==> src/rtl/md_issue_ctrl.sv <==
// E-stage issue controller for the multiply/divide unit: opcode filtering, operand drive,
// D-stage structural stall, HI/LO read-back, plus a busy-latency checker and start counter.
module md_issue_ctrl (
    input  logic        clk,
    input  logic        reset,
    input  logic        e_valid,
    input  logic [3:0]  e_md_op,
    input  logic [31:0] e_rs,
    input  logic [31:0] e_rt,
    input  logic        d_md_use,
    input  logic        md_busy,
    input  logic [31:0] md_hi,
    input  logic [31:0] md_lo,
    output logic [3:0]  md_op,
    output logic [31:0] md_a,
    output logic [31:0] md_b,
    output logic        stall_d,
    output logic [31:0] e_md_result,
    output logic        md_err,
    output logic [15:0] md_starts
);

    // state | meaning
    // IDLE  | no multiply/divide outstanding
    // MUL   | mult/multu issued, counting busy cycles (expect 5)
    // DIV   | div/divu issued, counting busy cycles (expect 10)
    localparam logic [1:0] IDLE = 2'd0;
    localparam logic [1:0] MUL  = 2'd1;
    localparam logic [1:0] DIV  = 2'd2;

    localparam logic [3:0] MUL_LAT = 4'd5;
    localparam logic [3:0] DIV_LAT = 4'd10;

    logic [1:0] state;
    logic [3:0] cnt;

    logic is_start_op;
    logic is_write_op;
    logic start_now;
    logic write_now;
    logic start_is_div;
    logic issue_blocked;
    logic lat_bad;

    assign is_start_op   = (e_md_op >= 4'd1) && (e_md_op <= 4'd4);
    assign is_write_op   = (e_md_op == 4'd5) || (e_md_op == 4'd6);
    assign start_now     = e_valid && is_start_op && !md_busy;
    assign write_now     = e_valid && is_write_op && !md_busy;
    assign start_is_div  = (e_md_op == 4'd3) || (e_md_op == 4'd4);
    assign issue_blocked = e_valid && (is_start_op || is_write_op) && md_busy;

    assign md_op = (start_now || write_now) ? e_md_op : 4'd0;
    assign md_a  = e_rs;
    assign md_b  = e_rt;

    // start_now covers the cycle before the unit's registered busy is visible
    assign stall_d = d_md_use && (start_now || md_busy);

    always_comb begin
        e_md_result = 32'd0;
        if (e_md_op == 4'd7) begin
            e_md_result = md_hi;
        end else if (e_md_op == 4'd8) begin
            e_md_result = md_lo;
        end
    end

    assign lat_bad = !md_busy &&
                     (((state == MUL) && (cnt != MUL_LAT)) ||
                      ((state == DIV) && (cnt != DIV_LAT)));

    // A start in the completion cycle (busy already low) re-enters MUL/DIV directly;
    // starts cannot otherwise occur outside IDLE because start_now requires !md_busy.
    always_ff @(posedge clk or negedge reset) begin
        if (!reset) begin
            state <= IDLE;
            cnt   <= 4'd0;
        end else begin
            case (state)
                IDLE: begin
                    if (start_now) begin
                        state <= start_is_div ? DIV : MUL;
                        cnt   <= 4'd0;
                    end
                end
                MUL, DIV: begin
                    if (md_busy) begin
                        if (cnt != 4'd15) begin
                            cnt <= cnt + 4'd1;
                        end
                    end else if (start_now) begin
                        state <= start_is_div ? DIV : MUL;
                        cnt   <= 4'd0;
                    end else begin
                        state <= IDLE;
                    end
                end
                default: begin
                    state <= IDLE;
                    cnt   <= 4'd0;
                end
            endcase
        end
    end

    always_ff @(posedge clk or negedge reset) begin
        if (!reset) begin
            md_err <= 1'b0;
        end else if (lat_bad || issue_blocked) begin
            md_err <= 1'b1;
        end
    end

    always_ff @(posedge clk or negedge reset) begin
        if (!reset) begin
            md_starts <= 16'd0;
        end else if (start_now) begin
            md_starts <= md_starts + 16'd1;
        end
    end

endmodule
==> config.mk <==
export PLATFORM = ihp-sg13g2
export DESIGN_NAME = md_issue_ctrl
export DESIGN_NICKNAME = d
export VERILOG_FILES = /design/src/rtl/md_issue_ctrl.sv
export SDC_FILE = /design/constraint.sdc
export NUM_CORES = 1
export LEC_CHECK = 0
export BUFFER_PORTS_ARGS = -buffer_cell sg13g2_buf_2
export CORE_MARGIN = 22
export CORE_UTILIZATION = 37
export CTS_CLUSTER_SIZE = 7
export DETAILED_ROUTE_END_ITERATION = 16
export GPL_TIMING_DRIVEN = 0
export PLACE_DENSITY_LB_ADDON = 0.3
export SLEW_MARGIN = 0
export SYNTH_ARGS = -nofsm -noshare
export SYNTH_HDL_FRONTEND = slang
export SYNTH_SLANG_ARGS = --single-unit
==> constraint.sdc <==
create_clock -name clk -period 2.4 [get_ports clk]
set_input_delay 0.48 -clock clk [delete_from_list [all_inputs] [get_ports clk]]
set_output_delay 0.48 -clock clk [all_outputs]
set_load 0.05 [all_outputs]
==> results of run 1 <==
==> stage by stage <==
stage	setup WS [ps]	util (%)	instance area, sq um	hold slack (ps)
final	239	58.4	5240	281
after global placement	508	56.2	5050	267
after CTS	235	58.4	5240	280
after detailed placement	235	57.5	5170	270
after global routing	141	58.4	5240	303
after floorplan	593	-	3360	292
==> path summary, 6_finish.rpt <==
check | depth (start not counted) | start | slack [ps] | end
max reg2reg | 6 | md_starts[0]$_DFFE_PN0P_ | 1050 | md_starts[15]$_DFFE_PN0P_
max | 8 | e_md_op[1] | 240 | stall_d
min in group asynchronous | 2 | reset | 620 | md_starts[15]$_DFFE_PN0P_
min | 1 | md_starts[15]$_DFFE_PN0P_ | 280 | md_starts[15]$_DFFE_PN0P_
max in group asynchronous | 3 | reset | 1480 | md_starts[12]$_DFFE_PN0P_
min reg2reg | 1 | md_starts[15]$_DFFE_PN0P_ | 280 | md_starts[15]$_DFFE_PN0P_
==> power groups by stage <==
| stage | Clock, uW | Sequential (uW) | Combinational, uW |
|---|---|---|---|
| floorplan | 0 | 641 | 204 |
| global placement | 0 | 594 | 393 |
| detailed placement | 0 | 596 | 402 |
| CTS | 162 | 589 | 403 |
| global route | 177 | 592 | 421 |
| finish | 158 | 588 | 402 |
==> area by class of cell <==
| class | instances | share of cell area (%) |
|---|---|---|
| multi-input combinational | 126 | 26.3 |
| inverter | 44 | 4.60 |
| clock buffer | 5 | 1.38 |
| sequential | 23 | 21.5 |
| buffer | 79 | 11.6 |
| timing repair buffer | 202 | 34.4 |
| clock inverter | 1 | 0.104 |
| tie | 1 | 0.138 |
==> state kept, by name, indices dropped and copies added (netlist names) <==
signal and count:
cnt 4, state 2, md_starts 16, md_err 1
==> cells by family after synthesis <==
group,count (synthesis),synth area share (%)
compound gates,45,14.2
xor+xnor,17,7.34
buf+inv,123,25.3
flops,23,33.5
other cells,1,0.216
simple gates,64,19.5
==> worst max-delay path: stages <==
cell     delay, ps
buf_4           70
buf_1          150
or3_1          160
nand3_1        230
buf_4          150
buf_1          160
a21oi_1        110
buf_2          160
==> cells in the final DEF, fill, tap and decap left out, drive strengths merged <==
master  count
a21oi       7
xnor2       7
inv        45
tielo       1
a221oi      2
nand2       7
and3        2
nand4       5
o21ai       4
dfrbpq     23
a22oi      32
nor4       10
and4        2
or2         2
nor3        8
xor2       10
buf       286
nor2b       4
or3         1
nor2        5
nand3b      1
nand3       9
and2        8
==> metal layers <==
metal   routed length [microns]  vias to the layer above  share of wire [%]
Metal1                        -                     1277                  -
Metal2                     8340                     1174                 55
Metal4                      580                        0                3.8
Metal3                     6150                       80                 41
Metal5                        0                        -                  0
==> flow_metrics.env, run 1 <==
export IMPL_status="completed"
export IMPL_port_buffers=186
export IMPL_gp_congestion=0.693
export IMPL_num_antenna_cells=0
export IMPL_power_clock_fraction_pct=13.8
export IMPL_power_per_cell_area_nw_per_um2=219
export IMPL_floorplan_tapcells=0
export IMPL_synthCells=273
export IMPL_area_growth_syn_to_layout_pct=56.0
export IMPL_setup_total_negative_slack_ps=0
export IMPL_clk_pin_slew_worst_setup_hold_paths_ps=40
export IMPL_top_cell_type_s_share_of_synthesized_area_pct=33.5
export IMPL_clock_path_buffers=2
export IMPL_synth_top_cells_by_area="dfrbpq_1 (34%), buf_1 (16%), a22oi_1 (10%)"
export IMPL_slew_limit_headroom_pct=89.9
export IMPL_number_of_antenna_violations_at_the_first_check_in_global_routing=0
export IMPL_pwr_share_seq_pct=51.2
export IMPL_maximum_fanout_count_along_the_critical_path=8
export IMPL_ios=255
export IMPL_critical_path_end_type="output pin"
export IMPL_cts_hold_fix_buffers=0
export IMPL_fin_crit_sh_pct=90.0
export IMPL_floorplan_die_width_microns=139
export IMPL_drive_gt1_share_pct=41.8
export IMPL_synth_commonest_cells="buf_1 (74), inv_1 (43), a22oi_1 (32)"
export IMPL_groute_usage_overall_pct=10.3
export IMPL_detail_route_antenna_nets=0
export IMPL_worst_case_vdd_ir_drop_v=0.00135
export IMPL_area_sequential_sq_um=1130
export IMPL_clock_sink_count=23
export IMPL_crit_type="primary input to output pin"
export IMPL_grt_setup_unrepaired="false"
export IMPL_tritoncts_clock_tree="built"
export IMPL_timing_hold_violations_final=0
export IMPL_intPower_uw=774
export IMPL_maxCapViolCount=0
export IMPL_synth_net_count=410
export IMPL_leading_cell_type_by_number_of_instances_after_synthesis="buf_1"
export IMPL_global_route_wire_length_before_repair_microns=20800
export IMPL_share_comb_of_total_power_pct=35.0
export IMPL_dr_total_vias=2531
export IMPL_grt_metal2_usage_pct=27.6
export IMPL_ys_types=28
export IMPL_post_cts_repair_setup_buffers=0
export IMPL_cts_resized=0
export IMPL_metal4_usage_pct=0
export IMPL_synth_top_area_cell="dfrbpq_1"
export IMPL_finalMaxSlewViolations=0
export IMPL_timing_critical_path_required_ps=1920
export IMPL_post_synth_instance_area_sq_um=3360
export IMPL_p_leak_uw=0.265
export IMPL_post_route_total_power_uw=1150
export IMPL_drt_vias_per_instance=5.26
export IMPL_clk_insertion_delay_late_ps=190
export IMPL_finalNetCount=619
export IMPL_placement_rows=25
export IMPL_groute_layer_metal3_usage_pct=15.1
export IMPL_area_of_combinational_cells_with_multiple_inputs_sq_um=1380
export IMPL_top_usage_layer="Metal2"
export IMPL_min_path_type="register to register"
export IMPL_detail_route_first_pass_iterations=4
export IMPL_wl_microns=15100
export IMPL_yosys_register_bits=23
export IMPL_fanout_violations=0
export IMPL_tritoncts_num_buffers=5
export IMPL_worstMarginPinSlew_ps=253
export IMPL_stdcell_count=481
export IMPL_swShare_pct=32.5
export IMPL_period_needed_ps=2160
export IMPL_dp_hpwl_microns=13800
export IMPL_clock_tree_htree_level_count=2
export IMPL_floorplan_die_area_sq_um=19400
export IMPL_floorplan_initialDensity_pct=37.4
export IMPL_arrival_ps=1680
export IMPL_critPathLaunchType="primary input"
export IMPL_place_inst=475
export IMPL_clockRootBuffer="buf_4"
export IMPL_total_switching_power_uw=373
export IMPL_syn_mean_instance_area_sq_um=12.3
export IMPL_grt_start_max_net_pins=9
export IMPL_route_detailed_drc=0
export IMPL_setup_violations_final=0
export IMPL_wl_per_cell_microns=31.3
export IMPL_most_used_flip_flop_cell_after_synthesis="dfrbpq_1"
export IMPL_fp_dieH_microns=139
export IMPL_fmax_mhz=463
export IMPL_clock_skew_final_ps=4.45
export IMPL_layout_filler_cells=527
export IMPL_synth_sequential_area_ratio_pct=33.5
export IMPL_grt_remaining_overflow=0
export IMPL_grt_pass1_vias=2446
export IMPL_yosysWarningCount=1
export IMPL_drt_iter0_markers=192
export IMPL_placeable_core_region_sq_um=8980
Power figures use the tool's default switching activity.
==> run 2, diff against run 1 <==
Settings changed: ABC_AREA set to 1.
==> flow_metrics.env, run 2 <==
export IMPL_drt_iter0_markers=62
export IMPL_synthCells=310
export IMPL_floorplan_die_area_sq_um=19700
export IMPL_post_cts_repair_setup_buffers=0
export IMPL_final_critical_path_setup_slack_ps=358
export IMPL_drt_vias_per_instance=4.86
export IMPL_worstPathCellList="buf_2 -> nand2_1 -> nor3_1 -> buf_1 -> buf_1 -> nand2_1 -> o21ai_1 -> buf_2"
export IMPL_crit_type="primary input to output pin"
export IMPL_fin_crit_sh_pct=85.1
export IMPL_fanout_violations=0
export IMPL_min_path_type="register to register"
export IMPL_clock_tree_htree_level_count=2
export IMPL_num_antenna_cells=0
export IMPL_floorplan_tapcells=0
export IMPL_cts_resized=0
export IMPL_leading_cell_type_by_number_of_instances_after_synthesis="buf_1"
export IMPL_worst_case_vdd_ir_drop_v=0.00360
export IMPL_rrSetupSlack_ps=1050
export IMPL_post_synth_instance_area_sq_um=3450
export IMPL_drive_gt1_share_pct=40.3
export IMPL_grt_start_max_net_pins=9
export IMPL_groute_layer_metal3_usage_pct=14.5
export IMPL_grt_setup_unrepaired="false"
export IMPL_critPathLaunchType="primary input"
export IMPL_synth_commonest_cells="buf_1 (72), inv_1 (53), nand2_1 (46)"
export IMPL_clockRootBuffer="buf_4"
export IMPL_pre_cts_setup_slack_ps=378
export IMPL_gp_congestion=0.662
export IMPL_metal4_usage_pct=0
export IMPL_clk_pin_slew_worst_setup_hold_paths_ps=40
export IMPL_max_stage_delay_ps=250
export IMPL_detail_route_first_pass_iterations=4
export IMPL_grt_metal2_usage_pct=25.8
export IMPL_maximum_fanout_count_along_the_critical_path=8
export IMPL_slew_limit_headroom_pct=88.7
export IMPL_route_detailed_drc=0
export IMPL_fp_dieH_microns=141
export IMPL_timing_hold_violations_final=0
export IMPL_detail_route_antenna_nets=0
export IMPL_critPathSlowestCell="nor3_1"
export IMPL_finalMaxSlewViolations=0
export IMPL_placement_rows=25
export IMPL_dr_total_vias=2506
export IMPL_clock_path_buffers=2
export IMPL_dp_hpwl_microns=13100
export IMPL_synth_top_area_cell="dfrbpq_1"
export IMPL_area_growth_syn_to_layout_pct=54.3
export IMPL_power_per_cell_area_nw_per_um2=242
export IMPL_mostFrequentLayoutCell="buf_2"
export IMPL_p_leak_uw=0.263
export IMPL_global_route_wire_length_before_repair_microns=20100
export IMPL_wl_per_cell_microns=27.8
export IMPL_worstMarginPinSlew_ps=283
export IMPL_yosys_register_bits=23
export IMPL_timing_critical_path_required_ps=1920
export IMPL_final_core_utilization_pct=58.6
export IMPL_placeable_core_region_sq_um=9070
export IMPL_post_route_total_power_uw=1290
export IMPL_synth_top_cells_by_area="dfrbpq_1 (33%), buf_1 (15%), o21ai_1 (12%)"
export IMPL_top_register_by_number_of_flip_flops="md_starts"
export IMPL_clk_insertion_delay_late_ps=190
export IMPL_largest_registers="md_starts: 16 flops, cnt: 4 flops, state: 2 flops"
export IMPL_cp_top_family="buffers and inverters"
export IMPL_port_buffers=189
export IMPL_max_ffs_per_register=16
export IMPL_floorplan_die_width_microns=141
export IMPL_groute_usage_overall_pct=9.71
export IMPL_yosysWarningCount=1
export IMPL_most_used_flip_flop_cell_after_synthesis="dfrbpq_1"
export IMPL_status="completed"
export IMPL_ios=255
export IMPL_grt_remaining_overflow=0
export IMPL_top_cell_type_s_share_of_synthesized_area_pct=32.7
export IMPL_tritoncts_num_buffers=5
export IMPL_arrival_ps=1560
export IMPL_tritoncts_clock_tree="built"
export IMPL_critical_path_n_buffers_inverters=4
export IMPL_layout_filler_cells=549
export IMPL_finalNetCount=654
export IMPL_synth_net_count=447
export IMPL_top_usage_layer="Metal2"
export IMPL_layout_cells_most_common_list="buf_2 (190), buf_1 (83), inv_1 (54)"
export IMPL_synth_sequential_area_ratio_pct=32.7
export IMPL_period_needed_ps=2040
export IMPL_grt_pass1_vias=2482
export IMPL_floorplan_initialDensity_pct=38.0
export IMPL_clock_sink_count=23
export IMPL_setup_total_negative_slack_ps=0
export IMPL_syn_mean_instance_area_sq_um=11.1
export IMPL_finish_instance_area_sq_um=5320
export IMPL_cts_hold_fix_buffers=0
export IMPL_ys_types=25
export IMPL_setup_violations_final=0
export IMPL_maxCapViolCount=0
export IMPL_wl_microns=14400
export IMPL_fmax_mhz=490
export IMPL_place_area_sq_um=5240
export IMPL_clock_skew_final_ps=4.32
export IMPL_number_of_antenna_violations_at_the_first_check_in_global_routing=0
export IMPL_critical_path_end_type="output pin"
-- run 2: cell types whose count changed after synthesis, moves of 7 or more --
cell     change
o21ai_1     +41
nand2_1     +39
a22oi_1     -30
inv_1       +10
and2_1       -8
nor2_1       +8
xor2_1       -7
-- run 2: area by class of cell --
| type | instances | area (sq um) | share of cell area [%] |
|---|---|---|---|
| repair buffers | 200 | 1790 | 33.7 |
| inverters | 55 | 303 | 5.70 |
| clock inverters | 1 | 5.44 | 0.102 |
| multi-input cells | 158 | 1480 | 27.8 |
| plain buffers | 73 | 532 | 10.0 |
| flip-flops and latches | 23 | 1130 | 21.2 |
| clock buffers | 5 | 72.6 | 1.36 |
| tie cells | 1 | 7.26 | 0.136 |
-- run 2: metal layers --
layer	up-vias	routed length (microns)
Metal3	57	5980
Metal2	1136	7950
Metal5	-	0
Metal4	0	431
Metal1	1313	-
-- run 2: stage by stage --
stage	std cells	hold slack (ps)
floorplan	310	301
global placement	499	269
detailed placement	510	273
CTS	516	285
global route	516	294
finish	516	280
-- run 2: cells by family after synthesis --
group,count (synthesis),synth area share [%]
flops,23,32.7
buf+inv,128,24.2
simple gates,91,22.5
xor+xnor,15,6.32
other cells,1,0.211
compound gates,52,14.0
-- run 2: path summary, 6_finish.rpt --
check	start	endpoint	cells past startpoint
worst max-delay path	e_md_op[1]	e_md_result[12]	8
worst min-delay path	md_starts[15]$_DFFE_PN0P_	md_starts[15]$_DFFE_PN0P_	1
worst max register to register	md_starts[1]$_DFFE_PN0P_	md_starts[14]$_DFFE_PN0P_	9
worst min register to register	md_starts[15]$_DFFE_PN0P_	md_starts[15]$_DFFE_PN0P_	1
max in group asynchronous	reset	md_err$_DFFE_PN0P_	3
min in group asynchronous	reset	md_starts[9]$_DFFE_PN0P_	2
-- run 2: worst register-to-register path, stage delays in order, from the launching register on --
cell	delay, ps
dfrbpq_1	230
nand2_2	70
nor2_2	90
nand4_1	160
nor3_2	130
nand3_1	200
nor4_2	190
nand2_1	80
nand2_1	40
nand2_1	40
-- run 2: report_power, final --
| part | internal (uW) | switching, uW | total, uW |
|---|---|---|---|
| sequential | 599 | 39.3 | 638 |
| clock | 78.0 | 80.2 | 158 |
| combinational | 163 | 327 | 490 |
